--- src/rtl/mem_port_arbiter_pkg.sv ---
// Shared types and constants for the instruction/data memory port arbiter.
//   state_e      : arbiter FSM states (idle, memory access in flight, response pulse)
//   owner_e      : which requester currently owns the memory port
//   MEM_ERR_DATA : read data returned when main memory never acknowledges
package mem_port_arbiter_pkg;

  typedef enum logic [1:0] {
    StIdle = 2'd0,
    StMem  = 2'd1,
    StResp = 2'd2
  } state_e;

  typedef enum logic {
    OWN_IC = 1'b0,
    OWN_DC = 1'b1
  } owner_e;

  localparam logic [31:0] MEM_ERR_DATA = 32'hDEADBEEF;

endpackage

--- src/rtl/mem_port_arbiter_if.sv ---
// Bundle of all arbiter-facing signals: instruction-cache refill port, data-side port and the
// shared main-memory port.
//   slave  : view taken by the arbiter (consumes requests and memory responses)
//   master : view taken by the environment (requesters and main memory)
interface mem_port_arbiter_if #(
  parameter int unsigned ADDR_WIDTH = 32,
  parameter int unsigned DATA_WIDTH = 32
);
  // Instruction side
  logic                  ic_req_i;
  logic [ADDR_WIDTH-1:0] ic_addr_i;
  logic [DATA_WIDTH-1:0] ic_rdata_o;
  logic                  ic_done_o;
  // Data side
  logic                  dc_req_i;
  logic                  dc_we_i;
  logic [ADDR_WIDTH-1:0] dc_addr_i;
  logic [DATA_WIDTH-1:0] dc_wdata_i;
  logic [DATA_WIDTH-1:0] dc_rdata_o;
  logic                  dc_done_o;
  // Main memory
  logic                  mem_req_o;
  logic                  mem_we_o;
  logic [ADDR_WIDTH-1:0] mem_addr_o;
  logic [DATA_WIDTH-1:0] mem_wdata_o;
  logic [DATA_WIDTH-1:0] mem_rdata_i;
  logic                  mem_ack_i;
  // Status
  logic                  err_o;
  logic                  busy_o;

  modport slave (
    input  ic_req_i, ic_addr_i,
    output ic_rdata_o, ic_done_o,
    input  dc_req_i, dc_we_i, dc_addr_i, dc_wdata_i,
    output dc_rdata_o, dc_done_o,
    output mem_req_o, mem_we_o, mem_addr_o, mem_wdata_o,
    input  mem_rdata_i, mem_ack_i,
    output err_o, busy_o
  );

  modport master (
    output ic_req_i, ic_addr_i,
    input  ic_rdata_o, ic_done_o,
    output dc_req_i, dc_we_i, dc_addr_i, dc_wdata_i,
    input  dc_rdata_o, dc_done_o,
    input  mem_req_o, mem_we_o, mem_addr_o, mem_wdata_o,
    output mem_rdata_i, mem_ack_i,
    input  err_o, busy_o
  );

endinterface

--- src/rtl/mem_port_arbiter_rr_arb2.sv ---
// Two-requester round-robin selector.
//   req_i : {dc, ic} request pair
//   ptr_i : side that wins when both request
//   gnt_o : one-hot grant {dc, ic}; zero when nobody requests
module rr_arb2
  import mem_port_arbiter_pkg::*;
(
  input  logic [1:0] req_i,
  input  owner_e     ptr_i,
  output logic [1:0] gnt_o
);

  always_comb begin
    gnt_o = 2'b00;
    unique case (req_i)
      2'b00: gnt_o = 2'b00;
      2'b01: gnt_o = 2'b01;
      2'b10: gnt_o = 2'b10;
      2'b11: gnt_o = (ptr_i == OWN_IC) ? 2'b01 : 2'b10;
    endcase
  end

endmodule

--- src/rtl/mem_port_arbiter.sv ---
// Arbitrates a single main-memory port between an instruction-cache refill port and a data
// port. One transaction at a time: IDLE grants, MEM holds the memory request until ack (or
// timeout), RESP pulses the owner's done for one cycle.
//   clk   : rising-edge clock
//   rst_n : asynchronous active-low reset
//   bus   : slave view of mem_port_arbiter_if (requester ports, memory port, err/busy)
module mem_port_arbiter
  import mem_port_arbiter_pkg::*;
#(
  parameter int unsigned ADDR_WIDTH     = 32,
  parameter int unsigned DATA_WIDTH     = 32,
  parameter int unsigned TIMEOUT_CYCLES = 64
) (
  input logic               clk,
  input logic               rst_n,
  mem_port_arbiter_if.slave bus
);

  localparam int unsigned           CntWidth = $clog2(TIMEOUT_CYCLES + 1);
  // cnt_q holds the number of MEM cycles already elapsed, so the last allowed cycle is N-1.
  localparam logic [CntWidth-1:0]   CntLast  = CntWidth'(TIMEOUT_CYCLES - 1);
  localparam logic [DATA_WIDTH-1:0] ErrData  = DATA_WIDTH'(MEM_ERR_DATA);

  state_e                state_q;
  owner_e                owner_q;
  owner_e                ptr_q;
  logic [CntWidth-1:0]   cnt_q;
  logic                  mem_req_q;
  logic                  mem_we_q;
  logic [ADDR_WIDTH-1:0] mem_addr_q;
  logic [DATA_WIDTH-1:0] mem_wdata_q;
  logic [DATA_WIDTH-1:0] ic_rdata_q;
  logic [DATA_WIDTH-1:0] dc_rdata_q;
  logic                  ic_done_q;
  logic                  dc_done_q;
  logic                  err_q;

  logic [1:0]            req;
  logic [1:0]            gnt;
  logic                  finish;
  logic [DATA_WIDTH-1:0] rdata_next;

  assign req = {bus.dc_req_i, bus.ic_req_i};

  rr_arb2 u_rr_arb2 (
    .req_i (req),
    .ptr_i (ptr_q),
    .gnt_o (gnt)
  );

  // Ack wins over a timeout landing in the same cycle.
  assign finish     = bus.mem_ack_i || (cnt_q == CntLast);
  assign rdata_next = bus.mem_ack_i ? bus.mem_rdata_i : ErrData;

  always_ff @(posedge clk or negedge rst_n) begin
    if (!rst_n) begin
      state_q     <= StIdle;
      owner_q     <= OWN_IC;
      ptr_q       <= OWN_IC;
      cnt_q       <= '0;
      mem_req_q   <= 1'b0;
      mem_we_q    <= 1'b0;
      mem_addr_q  <= '0;
      mem_wdata_q <= '0;
      ic_rdata_q  <= '0;
      dc_rdata_q  <= '0;
      ic_done_q   <= 1'b0;
      dc_done_q   <= 1'b0;
      err_q       <= 1'b0;
    end else begin
      ic_done_q <= 1'b0;
      dc_done_q <= 1'b0;
      err_q     <= 1'b0;
      unique case (state_q)
        StIdle: begin
          if (|req) begin
            state_q   <= StMem;
            mem_req_q <= 1'b1;
            cnt_q     <= '0;
            // Pointer flips on every grant, contested or not.
            ptr_q     <= (ptr_q == OWN_IC) ? OWN_DC : OWN_IC;
            if (gnt[0]) begin
              owner_q     <= OWN_IC;
              mem_we_q    <= 1'b0;
              mem_addr_q  <= bus.ic_addr_i;
              mem_wdata_q <= '0;
            end else begin
              owner_q     <= OWN_DC;
              mem_we_q    <= bus.dc_we_i;
              mem_addr_q  <= bus.dc_addr_i;
              mem_wdata_q <= bus.dc_wdata_i;
            end
          end
        end
        StMem: begin
          if (finish) begin
            state_q   <= StResp;
            mem_req_q <= 1'b0;
            mem_we_q  <= 1'b0;
            err_q     <= !bus.mem_ack_i;
            if (owner_q == OWN_IC) begin
              ic_done_q  <= 1'b1;
              ic_rdata_q <= rdata_next;
            end else begin
              dc_done_q <= 1'b1;
              if (!mem_we_q) begin
                dc_rdata_q <= rdata_next;
              end
            end
          end else begin
            cnt_q <= cnt_q + CntWidth'(1);
          end
        end
        StResp: begin
          state_q <= StIdle;
        end
        default: begin
          state_q <= StIdle;
        end
      endcase
    end
  end

  assign bus.mem_req_o   = mem_req_q;
  assign bus.mem_we_o    = mem_we_q;
  assign bus.mem_addr_o  = mem_addr_q;
  assign bus.mem_wdata_o = mem_wdata_q;
  assign bus.ic_rdata_o  = ic_rdata_q;
  assign bus.dc_rdata_o  = dc_rdata_q;
  assign bus.ic_done_o   = ic_done_q;
  assign bus.dc_done_o   = dc_done_q;
  assign bus.err_o       = err_q;
  assign bus.busy_o      = (state_q != StIdle);

endmodule

--- src/flat_wrapper.sv ---
// flat-port wrapper written by rule: the top's interface ports become plain ports
module mem_port_arbiter_flat import mem_port_arbiter_pkg::*;
#(
  parameter int unsigned ADDR_WIDTH     = 32,
  parameter int unsigned DATA_WIDTH     = 32,
  parameter int unsigned TIMEOUT_CYCLES = 64
)
  (clk, rst_n, bus_ic_req_i, bus_ic_addr_i, bus_ic_rdata_o, bus_ic_done_o, bus_dc_req_i, bus_dc_we_i, bus_dc_addr_i, bus_dc_wdata_i, bus_dc_rdata_o, bus_dc_done_o, bus_mem_req_o, bus_mem_we_o, bus_mem_addr_o, bus_mem_wdata_o, bus_mem_rdata_i, bus_mem_ack_i, bus_err_o, bus_busy_o);
  mem_port_arbiter_if #(.ADDR_WIDTH(ADDR_WIDTH), .DATA_WIDTH(DATA_WIDTH)) bus_i ();
  input logic clk;
  input logic rst_n;
  input wire logic [$bits(bus_i.ic_req_i)-1:0] bus_ic_req_i;
  input wire logic [$bits(bus_i.ic_addr_i)-1:0] bus_ic_addr_i;
  output wire logic [$bits(bus_i.ic_rdata_o)-1:0] bus_ic_rdata_o;
  output wire logic [$bits(bus_i.ic_done_o)-1:0] bus_ic_done_o;
  input wire logic [$bits(bus_i.dc_req_i)-1:0] bus_dc_req_i;
  input wire logic [$bits(bus_i.dc_we_i)-1:0] bus_dc_we_i;
  input wire logic [$bits(bus_i.dc_addr_i)-1:0] bus_dc_addr_i;
  input wire logic [$bits(bus_i.dc_wdata_i)-1:0] bus_dc_wdata_i;
  output wire logic [$bits(bus_i.dc_rdata_o)-1:0] bus_dc_rdata_o;
  output wire logic [$bits(bus_i.dc_done_o)-1:0] bus_dc_done_o;
  output wire logic [$bits(bus_i.mem_req_o)-1:0] bus_mem_req_o;
  output wire logic [$bits(bus_i.mem_we_o)-1:0] bus_mem_we_o;
  output wire logic [$bits(bus_i.mem_addr_o)-1:0] bus_mem_addr_o;
  output wire logic [$bits(bus_i.mem_wdata_o)-1:0] bus_mem_wdata_o;
  input wire logic [$bits(bus_i.mem_rdata_i)-1:0] bus_mem_rdata_i;
  input wire logic [$bits(bus_i.mem_ack_i)-1:0] bus_mem_ack_i;
  output wire logic [$bits(bus_i.err_o)-1:0] bus_err_o;
  output wire logic [$bits(bus_i.busy_o)-1:0] bus_busy_o;
  assign bus_i.ic_req_i = bus_ic_req_i;
  assign bus_i.ic_addr_i = bus_ic_addr_i;
  assign bus_ic_rdata_o = bus_i.ic_rdata_o;
  assign bus_ic_done_o = bus_i.ic_done_o;
  assign bus_i.dc_req_i = bus_dc_req_i;
  assign bus_i.dc_we_i = bus_dc_we_i;
  assign bus_i.dc_addr_i = bus_dc_addr_i;
  assign bus_i.dc_wdata_i = bus_dc_wdata_i;
  assign bus_dc_rdata_o = bus_i.dc_rdata_o;
  assign bus_dc_done_o = bus_i.dc_done_o;
  assign bus_mem_req_o = bus_i.mem_req_o;
  assign bus_mem_we_o = bus_i.mem_we_o;
  assign bus_mem_addr_o = bus_i.mem_addr_o;
  assign bus_mem_wdata_o = bus_i.mem_wdata_o;
  assign bus_i.mem_rdata_i = bus_mem_rdata_i;
  assign bus_i.mem_ack_i = bus_mem_ack_i;
  assign bus_err_o = bus_i.err_o;
  assign bus_busy_o = bus_i.busy_o;
  mem_port_arbiter #(.ADDR_WIDTH(ADDR_WIDTH), .DATA_WIDTH(DATA_WIDTH), .TIMEOUT_CYCLES(TIMEOUT_CYCLES)) u_core (.clk(clk), .rst_n(rst_n), .bus(bus_i));
endmodule
--- config.mk ---
export PLATFORM = asap7
export DESIGN_NAME = mem_port_arbiter_flat
export DESIGN_NICKNAME = d
export VERILOG_FILES = /design/src/rtl/mem_port_arbiter_pkg.sv /design/src/rtl/mem_port_arbiter_if.sv /design/src/rtl/mem_port_arbiter_rr_arb2.sv /design/src/rtl/mem_port_arbiter.sv /design/src/flat_wrapper.sv
export SDC_FILE = /design/constraint.sdc
export NUM_CORES = 1
export LEC_CHECK = 0
export BUFFER_PORTS_ARGS = -buffer_cell BUFx2_ASAP7_75t_R
export CAP_MARGIN = 20
export CORE_MARGIN = 1
export CORE_UTILIZATION = 56
export CORNER = BC
export DETAILED_ROUTE_END_ITERATION = 6
export PLACE_DENSITY = 0.88
export RECOVER_POWER = 50
export SLEW_MARGIN = 20
export SYNTH_ARGS = -nofsm -noshare
export SYNTH_HDL_FRONTEND = slang
export SYNTH_HIERARCHICAL = 1
export SYNTH_MINIMUM_KEEP_SIZE = 0
export SYNTH_SLANG_ARGS = --single-unit
--- constraint.sdc ---
# times in ps, capacitances in fF
create_clock -name clk -period 550 [get_ports clk]
set_clock_uncertainty 15 [all_clocks]
set_input_delay 55 -clock clk [delete_from_list [all_inputs] [get_ports clk]]
set_output_delay 55 -clock clk [all_outputs]
set_load 2 [all_outputs]
# Yosys cells after proc, flatten, opt, wreduce, memory -nomap -nowiden
# Cells that the tools add are included.
# totals
ff_bits,144
output_inout_bits,134
word_cells,64
# op_classes
n_addsub,1
n_eq_ne,8
mux,27
n_bitwise,2
reduce_logical,13
# op_table
cell,count
32-bit two-way mux,3
1-bit two-way mux,15
7-bit two-way mux,2
7-bit one-hot mux with 2 select lines,1
3-bit AND reduction,3
7-bit by 1-bit adder with 7-bit output (second input constant),1
7-bit by 6-bit == test with 1-bit output (second input constant),1
2-bit by 1-bit == test with 1-bit output (second input constant),2
2-bit == test (second input constant),2
2-bit zero test,2
2-bit two-way mux,2
2-bit by 1-bit != test with 1-bit output (second input constant),2
1-bit one-hot mux with 2 select lines,2
1-bit one-hot mux with 4 select lines,1
2-bit one-hot mux with 2 select lines,1
2-bit AND reduction,2
4-bit AND reduction,1
2-bit nonzero test,2
2-bit != test (second input constant),1
1-bit NOT,2
2-bit OR reduction,1
1-bit zero test,1
1-bit logical OR,1

# Depth between registers and ports, before layout
# Gate-level depths: netlist of the first run.
# depth
depth_word,5
mapped_depth,8
ltp_nobuf,6

# Cells and area by module
# Netlist of the first run, hierarchy kept.
# by_module_without_submodules
mod,n_inst,cells_each,area_each_um2,seq_area_each_um2
mem_port_arbiter,1,693,98.459,54.588
rr_arb2,1,3,0.277,0.000

# Worst setup path before layout of the first run
# OpenSTA, ideal clock, no wires.
# synth_timing
path_kind,register to register
start,reg u_core.cnt_q[0]
end,"reg u_core.ic_rdata_q[10], in the netlist u_core/bus.ic_rdata_o[10]"
setup_time_ps,14.7
arrival_time_ps,203.4
required_ps,520.3
setup_slack_ps,317.0
stages_incl_launch_ff,9
n_path_buf,3
path_cell_list,DFFASRHQNx1 -> BUFx6f -> OR5x1 -> OA31x2 -> OR2x2 -> BUFx3 -> INVx3 -> BUFx3 -> OA22x2
# synth_between
elab_chain_cells,3
# synth_lines
item,line_no,rtl
from (decl),mem_port_arbiter.sv:27,logic [CntWidth-1:0] cnt_q;
from (signal assigned),mem_port_arbiter.sv:111,cnt_q <= cnt_q + CntWidth'(1);
7-bit by 6-bit == test with 1-bit output,mem_port_arbiter.sv:52,assign finish = bus.mem_ack_i || (cnt_q == CntLast);
1-bit logical OR,mem_port_arbiter.sv:52,
3-bit AND reduction (no source line),--,
to (signal assigned),mem_port_arbiter.sv:103,ic_rdata_q <= rdata_next;
to (decl),mem_port_arbiter.sv:32,logic [DATA_WIDTH-1:0] ic_rdata_q;
# No other way between the ends.
# A chain may end at the register's enable or synchronous reset.

# Final worst setup path of the first run
# layout_timing
start,reg u_core.cnt_q[0]
end,"reg u_core.dc_rdata_q[22], in the netlist u_core/bus.dc_rdata_o[22]"
# layout_between
elab_chain_cells,3
# layout_lines
item,line_no,rtl
7-bit by 6-bit == test with 1-bit output,mem_port_arbiter.sv:52,
1-bit logical OR,mem_port_arbiter.sv:52,
4-bit AND reduction (no source line),--,
to (signal assigned),mem_port_arbiter.sv:107,dc_rdata_q <= rdata_next;
to (decl),mem_port_arbiter.sv:33,logic [DATA_WIDTH-1:0] dc_rdata_q;
# No other way between the ends.

==> results of run 1 <==
==> worst reg2reg max path, delay by kind of cell (launching register included) <==
| family | cells | stage delay [ps] |
|---|---|---|
| and+or+nand+nor | 2 | 149 |
| DFF | 1 | 59 |
| AOI/OAI and AO/OA | 2 | 87 |
==> sequential cells by signal, summed over array words and instances (netlist names) <==
register,flops
u_core/bus.dc_rdata_o,32
u_core/bus.ic_rdata_o,32
u_core/bus.mem_addr_o,32
u_core/bus.mem_wdata_o,32
u_core/cnt_q,7
u_core/state_q,2
u_core/bus.dc_done_o,1
u_core/bus.err_o,1
u_core/bus.ic_done_o,1
u_core/bus.mem_req_o,1
u_core/bus.mem_we_o,1
u_core/owner_q,1
u_core/ptr_q,1
==> layout by cell type (no fill, tap or decap) <==
cell / n
AND2x2: 6
INVx2: 2
OA21x2: 4
INVx4: 1
AND4x1: 4
AND5x1: 1
BUFx4: 1
BUFx12: 3
BUFx10: 16
OA22x2: 23
DFFASRHQNx1: 144
OR2x2: 2
INVx3: 2
OA31x2: 1
OR3x1: 4
BUFx8: 5
BUFx3: 1
AO21x1: 38
BUFx2: 340
AO32x1: 17
AO221x1: 1
OA211x2: 33
OR4x1: 2
BUFx6f: 1
INVx1: 205
AO211x2: 2
OAI21x1: 1
AND3x1: 64
XNOR2x2: 1
OR5x1: 1
NAND2x1: 34
AOI21x1: 59
NOR2x1: 2
TIEHIx1: 144
==> layout make-up <==
class / count / area (um2)
repair buffers: 338 / 24.7
fillers: 755 / 36.9
well taps: 96 / 2.80
tie cells: 144 / 6.30
clock inverters: 2 / 0.160
flip-flops and latches: 144 / 54.6
clock buffers: 29 / 5.23
multi-input cells: 300 / 31.6
inverters: 208 / 9.16
==> per-stage QoR <==
stage	power, mW	instances
detailed placement	1.63	1162
finish	2.04	1261
global route	2.11	1261
CTS	2.04	1259
global placement	1.61	1162
floorplan	1.36	838
==> final timing paths <==
kind	from	end	slack (ps)	cells after the start
worst max-delay path	u_core/cnt_q[0]	u_core/bus.dc_rdata_o[22]	234	4
worst min-delay path	bus_ic_addr_i[1]	u_core/bus.mem_addr_o[1]	3	4
worst max register to register	u_core/cnt_q[0]	u_core/bus.dc_rdata_o[22]	234	4
worst min register to register	u_core/bus.mem_addr_o[13]	u_core/bus.mem_addr_o[13]	24	1
max in group asynchronous	rst_n	u_core/bus.mem_we_o	291	4
min in group asynchronous	rst_n	u_core/bus.dc_rdata_o[25]	14	3
==> power breakdown <==
group	internal (mW)	switching [mW]
clock	0.259	0.147
sequential	0.648	0.106
combinational	0.402	0.479
==> per-layer routing <==
| layer | GRT usage | vias to the layer above | part of all wire |
|---|---|---|---|
| M1 | - | 2976 | - |
| M4 | 0.0855 | 121 | 0.19 |
| M7 | 0 | - | 0 |
| M5 | 0.0433 | 0 | 0.047 |
| M6 | 0 | 0 | 0 |
| M3 | 0.233 | 780 | 0.47 |
| M2 | 0.257 | 4033 | 0.29 |
==> results by group, run 1 <==
Worst setup path
  • Slowest CP cell: OR4x1
  • CP Launch Type: flop
  • Crit Path Class: flop to flop
  • Req. time, crit path: 589 ps
  • Crit path buffers/inverters: 0
  • Family with the most delay on the worst path: simple AND/OR/NAND/NOR gates
  • Crit path DAT: 355 ps
  • Cell Chain, Critical Path: OR5x1 -> OA31x2 -> OR4x1 -> AO32x1
  • Endpoint type of the worst setup path: flop
  • CP peak stage delay: 99 ps
  • Worst-path maximum fanout: 32

Timing
  • Rel. slew slack: -0.464
  • Hold slack: 2.82 ps
  • Worst Max-Slew Pin Slew: 469 ps
  • RSZ-0062 raised after global routing: no
  • Period minus WS final: 316 ps
  • Fin. max-slew vios: 112
  • Setup TNS: 0 ps
  • Fin crit share: 0.575
  • Fmax: 3160 MHz
  • Setup violations, final: 0
  • Final worst slack: 234 ps
  • Final hold viol count: 0

Routing
  • Drt wl/cell: 1.85 um
  • DR vias: 7910
  • M3 Routed Length: 1090 um
  • Vias per cell: 6.27
  • Wl on M2: 685 um
  • Number of remaining DRC errors: 0
  • Post-DRT Antenna Nets: 0
  • Starting DRT DRC Count: 225
  • WL final: 2340 um
  • Drt first pass iters: 4
  • DR WL M4: 453 um

Status
  • Failing checks: capacitance limit, slew limit
  • Status: finished, violations left

Floorplanning
  • Row Count: 48
  • Die Height: 15.3 um
  • Die X: 15.3 um
  • Ports: 268
  • Initial Utilization: 0.575
  • Die ar.: 233 um2
  • Core area: 171 um2

Clock tree
  • Clock tree root driver cell: BUFx4
  • Post-CTS setup buffers: 0
  • Clock latency at the later pin of the worst-skew pair: 61 ps
  • CTS tree: done
  • Buffer depth of the longest clock path: 2
  • Total CTS buffers: 17
  • CTS Hold Buffers Added: 66
  • PostCTS Resize Cnt: 0
  • CTS H-tree depth: 4
  • Worst-path clk slew: 12 ps
  • Clk sinks: 144

Placed design
  • IO buf count: 267
  • RD Place Congestion: 0.577
  • Setup slack at placement: 236 ps
  • Final HPWL DP: 1660 um
  • Post-DP Area: 124 um2

Power
  • Cell Pwr Density: 15200 nW/um2
  • VDD IR max: 4250 uV
  • P_leak: 61.8 nW

Global route
  • Pin count of the biggest net entering global routing: 112
  • GRT Residual Overflow: 0
  • Number of global-route vias before repair: 7471
  • First-pass GRT wire length: 3690 um
  • GRT Overall Usage: 0.124

Finish
  • Fin util: 0.785
  • Ratio of cells with drive above 1 in the final layout: 0.381
  • Inserted Diodes: 0
  • Design Area, Final: 135 um2
  • Area delta synth->final: 36.4%
  • Final layout net count: 1287

Worst hold path
  • Worst min-delay path class: input port to flop

Yosys
  • Synthesized area: 98.6 um2
  • Syn avg cell area: 0.142 um2
  • Synthesized instance count: 695
  • Yosys warnings: 34

Run
  • Max Cap Violations: 1
Power figures use the tool's default switching activity.
==> run 2, diff against run 1 <==
ABC_AREA = 1   (was unset)
CORE_UTILIZATION = 47   (was 56)
PLACE_DENSITY = 0.78   (was 0.88)
clock period = 290 ps   (was 550 ps; I/O delays follow)
==> run 2 against run 1 <==
Net effect:
- the flow now finishes without violations
- global-route usage is 1.0 points lower
- final area is 20% higher
- count of clock-buffer cells in the layout decreased by 9
- die area rose by 21%
- routed wire length up 23%
- worst setup slack got worse by 210 ps
- fmax increased by 19%
- sequential power is 84% higher
- critical endpoint is now u_core/bus.dc_rdata_o[12]
==> results by group, run 2 <==
Yosys
  • Yosys warnings: 34 (unchanged)
  • Synthesized area: 103 um2 (+4.7%)
  • Syn avg cell area: 0.141 um2 (-0.62%)
  • Synthesized instance count: 732 (+5.3%)

Worst setup path
  • Crit path buffers/inverters: 2 (+2)
  • CP Launch Type: flop
  • Req. time, crit path: 323 ps (-266 ps)
  • Cell Chain, Critical Path: NOR2x2 -> NAND2x1 -> OAI21x1 -> NAND3x2 -> BUFx6f -> NAND2x1 -> OAI21x1 -> BUFx2
  • Crit Path Class: flop to flop
  • Crit path DAT: 298 ps (-57 ps)
  • CP peak stage delay: 55 ps (-44 ps)
  • Worst-path maximum fanout: 46 (+44%)
  • Endpoint type of the worst setup path: flop
  • Slowest CP cell: DFFASRHQNx1
  • Family with the most delay on the worst path: simple AND/OR/NAND/NOR gates

Finish
  • Final layout net count: 1634 (+27%)
  • Layout fillers: 980 (+30%)
  • Inserted Diodes: 0 (unchanged)
  • Commonest non-fill, non-tap cell in the layout: BUFx2
  • Ratio of cells with drive above 1 in the final layout: 0.481 (+0.0994)
  • Fin util: 0.751 (-0.0331)
  • Area delta synth->final: 56.4%
  • Area occupied by multi-input gates: 37.6 um2 (+19%)
  • Most frequent cells in the layout: BUFx2, INVx1, DFFASRHQNx1, TIEHIx1, NOR2x1
  • Reg area: 54.6 um2 (unchanged)

Power
  • VDD IR max: 8240 uV (+94%)
  • Cell Pwr Density: 25900 nW/um2 (+71%)
  • P_leak: 75.4 nW (+22%)

Timing
  • Fmax: 3770 MHz (+19%)
  • Fin. max-slew vios: 0 (-100%)
  • Final hold viol count: 0 (unchanged)
  • RSZ-0062 raised after global routing: no
  • Fin crit share: 0.915 (+0.340)
  • Setup violations, final: 0 (unchanged)
  • Rel. slew slack: 0.521 (+0.985)
  • Period minus WS final: 265 ps (-50.9 ps)
  • Setup TNS: 0 ps (unchanged)
  • Worst Max-Slew Pin Slew: 153 ps (-315 ps)

Run
  • Max Cap Violations: 0 (-1)

Floorplanning
  • Die X: 16.8 um (+10%)
  • Die Height: 16.8 um (+10%)
  • Die ar.: 283 um2 (+21%)
  • Row Count: 54 (+13%)
  • Core area: 215 um2 (+25%)
  • Ports: 268 (unchanged)
  • Initial Utilization: 0.480 (-0.0949)

Clock tree
  • Clock tree root driver cell: BUFx4
  • CTS H-tree depth: 4 (unchanged)
  • Buffer depth of the longest clock path: 2 (unchanged)
  • Total CTS buffers: 17 (unchanged)
  • CTS tree: done
  • Worst-path clk slew: 13 ps (about the same)
  • Post-CTS setup buffers: 0 (unchanged)
  • CTS Hold Buffers Added: 254 (+280%)
  • PostCTS Resize Cnt: 0 (unchanged)
  • Clk sinks: 144 (unchanged)
  • Clock latency at the later pin of the worst-skew pair: 62 ps (about the same)

Routing
  • Number of remaining DRC errors: 0 (unchanged)
  • WL final: 2870 um (+23%)
  • Starting DRT DRC Count: 208 (-7.6%)
  • Post-DRT Antenna Nets: 0 (unchanged)
  • Drt wl/cell: 1.77 um (-4.6%)
  • Drt first pass iters: 4 (unchanged)
  • DR vias: 9621 (+22%)
  • Vias per cell: 5.94 (-5.4%)

Placed design
  • RD Place Congestion: 0.548 (-4.9%)
  • IO buf count: 267 (unchanged)
  • Final HPWL DP: 1770 um (+7.0%)

Global route
  • Pin count of the biggest net entering global routing: 47 (-58%)
  • GRT Residual Overflow: 0 (unchanged)
  • First-pass GRT wire length: 4170 um (+13%)
  • GRT Overall Usage: 0.114 (-0.0102)
  • Number of global-route vias before repair: 8823 (+18%)

Worst hold path
  • Worst min-delay path class: input port to flop

Status
  • Status: finished clean
[run 2: per-layer routing]
layer | GRT usage | share of wire | wire length [um]
M3 | 0.251 | 0.55 | 1560
M2 | 0.220 | 0.29 | 823
M6 | 0 | 0 | 0
M7 | 0 | 0.0010 | 3
M4 | 0.0341 | 0.10 | 291
M5 | 0.0504 | 0.065 | 185
[run 2: final cells by class]
class | count | share of cell area
inverters | 171 | 0.0467
flip-flops and latches | 144 | 0.338
clock buffers | 20 | 0.0228
multi-input cells | 374 | 0.233
tie cells | 144 | 0.0390
clock inverters | 12 | 0.00650
well taps | 108 | 0.0195
repair buffers | 648 | 0.294
[run 2: where the power goes]
| group | internal (mW) | switching, mW | total [mW] |
|---|---|---|---|
| Clock | 0.375 | 0.321 | 0.696 |
| Combinational | 0.973 | 1.12 | 2.09 |
| Sequential | 1.20 | 0.190 | 1.39 |
| Total | 2.55 | 1.63 | 4.18 |
[run 2: worst reg2reg max path, stage delays in order (launching register included)]
cell,delay (ps)
DFFASRHQNx1,55
NOR2x2,18
NAND2x1,28
OAI21x1,25
NAND3x2,17
BUFx6f,28
NAND2x1,41
OAI21x1,8
BUFx2,16
[run 2: per-stage QoR]
stage | setup slack [ps] | instances | hold WS [ps] | cell area, um2 | power, mW
floorplan | 78.8 | 875 | -2.90 | 109 | 2.64
global placement | 56.2 | 1227 | 24.2 | 131 | 3.15
detailed placement | 53.6 | 1227 | 24.5 | 131 | 3.17
CTS | 42.4 | 1513 | -23.7 | 154 | 4.08
global route | 22.8 | 1621 | -0.498 | 162 | 4.32
finish | 24.6 | 1621 | 1.16 | 162 | 4.18
[run 2: worst paths after layout]
kind                       slack (ps)                       from  depth (start not counted)                         end
min                                 1         bus_dc_wdata_i[13]                          5  u_core/bus.mem_wdata_o[13]
max reg2reg                        25            u_core/cnt_q[1]                          8   u_core/bus.dc_rdata_o[12]
min in group asynchronous          19                      rst_n                          5   u_core/bus.mem_addr_o[21]
max in group asynchronous         184                      rst_n                          5   u_core/bus.dc_rdata_o[16]
min reg2reg                        25  u_core/bus.ic_rdata_o[12]                          1   u_core/bus.ic_rdata_o[12]
max                                25            u_core/cnt_q[1]                          8   u_core/bus.dc_rdata_o[12]
==> run 3, diff against run 2 <==
ABC_AREA = unset   (was 1)
PLACE_DENSITY = 0.79   (was 0.78)
clock period = 230 ps   (was 290 ps; I/O delays follow)
==> run 3 against run 2 <==
Net effect:
- the flow now finishes with violations (setup timing)
- sequential power up 29%
- first-iteration DRC count up 54%
- highest routed layer is now M5
- total power up 29%
==> results by group, run 3 (same netlist as run 1, synthesis figures left out) <==
Timing
  • Rel. slew slack: 0.538 (+0.0172)
  • Final hold viol count: 0 (unchanged)
  • Fin crit share: 1.02 (+0.105)
  • Final worst slack: -4.61 ps (-29.2 ps)
  • Period minus WS final: 235 ps (-30.8 ps)
  • Fin. max-slew vios: 0 (unchanged)
  • Worst Max-Slew Pin Slew: 148 ps (-5.49 ps)
  • Hold slack: 2.55 ps (+1.39 ps)
  • Setup TNS: -36.0 ps (-36.0 ps)
  • Setup violations, final: 17 (+17)
  • Fmax: 4260 MHz (+13%)

Placed design
  • Final HPWL DP: 1790 um (+0.91%)
  • RD Place Congestion: 0.568 (+3.6%)
  • Placed cell count: 1195 (-2.6%)
  • IO buf count: 267 (unchanged)
  • Post-DP Area: 127 um2 (-2.8%)

Finish
  • Area delta synth->final: 66.3%
  • Inserted Diodes: 0 (unchanged)
  • Most frequent cells in the layout: BUFx2, INVx1, DFFASRHQNx1, TIEHIx1, AND3x1
  • Reg area: 54.6 um2 (unchanged)
  • Ratio of cells with drive above 1 in the final layout: 0.538 (+0.0570)
  • Post-route insts no fill: 1665 (+2.7%)
  • Layout fillers: 740 (-24%)
  • Design Area, Final: 164 um2 (+1.6%)
  • Area occupied by multi-input gates: 31.6 um2 (-16%)
  • Commonest non-fill, non-tap cell in the layout: BUFx2
  • Final layout net count: 1680 (+2.8%)

Worst setup path
  • Worst-path maximum fanout: 32 (-30%)
  • Slowest CP cell: DFFASRHQNx1
  • Crit Path Class: flop to flop
  • Worst r2r path cells: 5 (-3)
  • Worst R2R Start: u_core/cnt_q[4]
  • Crit path DAT: 265 ps (-34 ps)
  • Req. time, crit path: 260 ps (-63 ps)
  • CP Launch Type: flop
  • R2r setup slk: -5 ps (-29 ps)
  • Cell Chain, Critical Path: OR5x1 -> OA31x2 -> OR4x1 -> BUFx6f -> AOI21x1
  • Endpoint type of the worst setup path: flop
  • Reg-to-reg critical path endpoint: u_core/bus.dc_rdata_o[16]
  • CP peak stage delay: 46 ps (-8 ps)
  • Worst setup path endpoint: u_core/bus.dc_rdata_o[16]
  • Worst setup startpoint: u_core/cnt_q[4]

Global route
  • GRT Residual Overflow: 0 (unchanged)
  • Pin count of the biggest net entering global routing: 42 (-11%)
  • GRT Overall Usage: 0.126 (+0.0122)
  • First-pass GRT wire length: 4360 um (+4.5%)
  • Number of global-route vias before repair: 8791 (-0.36%)

Floorplanning
  • Core area: 206 um2 (-4.0%)
  • Initial Utilization: 0.478 (-0.00227)
  • Row Count: 53 (-1.9%)
  • Die Height: 16.5 um (-2.0%)
  • Die ar.: 272 um2 (-3.9%)
  • Ports: 268 (unchanged)
  • Die X: 16.5 um (-2.0%)

Routing
  • Drt first pass iters: 4 (unchanged)
  • Wl on M2: 938 um (+14%)
  • Starting DRT DRC Count: 321 (+54%)
  • DR vias: 10711 (+11%)
  • Vias per cell: 6.43 (+8.4%)
  • Post-DRT Antenna Nets: 0 (unchanged)
  • DR WL M4: 604 um (+110%)
  • M3 Routed Length: 1860 um (+19%)
  • WL final: 3580 um (+25%)
  • Number of remaining DRC errors: 0 (unchanged)
  • Drt wl/cell: 2.15 um (+22%)

Power
  • Total Power: 5.41 mW (+29%)
  • P_leak: 81.4 nW (+8.0%)
  • VDD IR max: 12600 uV (+53%)
  • Cell Pwr Density: 33000 nW/um2 (+27%)

Clock tree
  • Worst-path clk slew: 16 ps (+4 ps)
  • Clock tree root driver cell: BUFx4
  • Buffer depth of the longest clock path: 2 (unchanged)
  • Clk sinks: 144 (unchanged)
  • CTS tree: done
  • CTS H-tree depth: 4 (unchanged)
  • Clock latency at the later pin of the worst-skew pair: 62 ps (about the same)
  • Total CTS buffers: 17 (unchanged)

Worst hold path
  • Worst min-delay path class: input port to flop
  • Hold path depth: 6 (+1)

Status
  • Status: finished, violations left
  • Failing checks: setup timing

Run
  • Max Cap Violations: 0 (unchanged)
## run 3: changes by cell type in the layout (fill, tap and decap cells not counted), moves of 30 or more
cell,change
AOI21x1,+30
OAI21x1,-57
BUFx2,+74
NOR2x1,-64
AO22x1,-32
OA211x2,+31
INVx1,+37
AND3x1,+60
## run 3: through the flow
step / setup slack (ps) / util
after floorplan: 0.530 / -
after global placement: 15.2 / 0.615
after detailed placement: 10.5 / 0.615
after CTS: 3.06 / 0.728
after global routing: -9.66 / 0.795
final: -4.61 / 0.795
## run 3: worst max-delay path, delay by kind of cell, from the launching register on
kind            cells  cell delay (ps)
compound gates      2               43
buf+inv             1               18
flops               1               46
simple gates        2               69
## run 3: worst min-delay path by stage
stage / startpoint / to / slack [ps]
after floorplan: rst_n / u_core/bus.dc_done_o / -9
after global placement: rst_n / u_core/bus.ic_rdata_o[18] / 16
after detailed placement: rst_n / u_core/bus.ic_rdata_o[18] / 16
after CTS: bus_ic_addr_i[14] / u_core/bus.mem_addr_o[14] / -30
after global routing: bus_dc_wdata_i[8] / u_core/bus.mem_wdata_o[8] / 0.08
final: bus_dc_wdata_i[13] / u_core/bus.mem_wdata_o[13] / 3
## run 3: area by class of cell
cell class / instances / area share
clock buffers: 22 / 0.0253
clock inverters: 10 / 0.00684
inverters: 208 / 0.0559
multi-input cells: 300 / 0.192
flip-flops and latches: 144 / 0.333
well taps: 106 / 0.0188
tie cells: 144 / 0.0384
repair buffers: 731 / 0.330
## run 3: timing repair
| action | 4_1_cts | 5_1_grt |
|---|---|---|
| endpoints found under the setup margin | 0 | 15 |
| hold endpoints to repair | 211 | 82 |
| gates resized for setup | 0 | 3 |
| setup buffers | 0 | 1 |
| hold buffers | 248 | 189 |
## run 3: per-layer routing
metal,vias up,global-route usage,part of all wire
M4,181,0.0652,0.17
M6,0,0,0
M1,3763,-,-
M2,5532,0.263,0.26
M7,-,0,0
M3,1235,0.255,0.52
M5,0,0.0384,0.050
## run 3: report_power, final
part / leakage [nW] / internal, mW / total [mW] / switching (mW)
Sequential: 16.9 / 1.54 / 1.80 / 0.256
Combinational: 59.9 / 1.30 / 2.68 / 1.38
Clock: 4.60 / 0.526 / 0.939 / 0.413
Total: 81.4 / 3.37 / 5.41 / 2.05
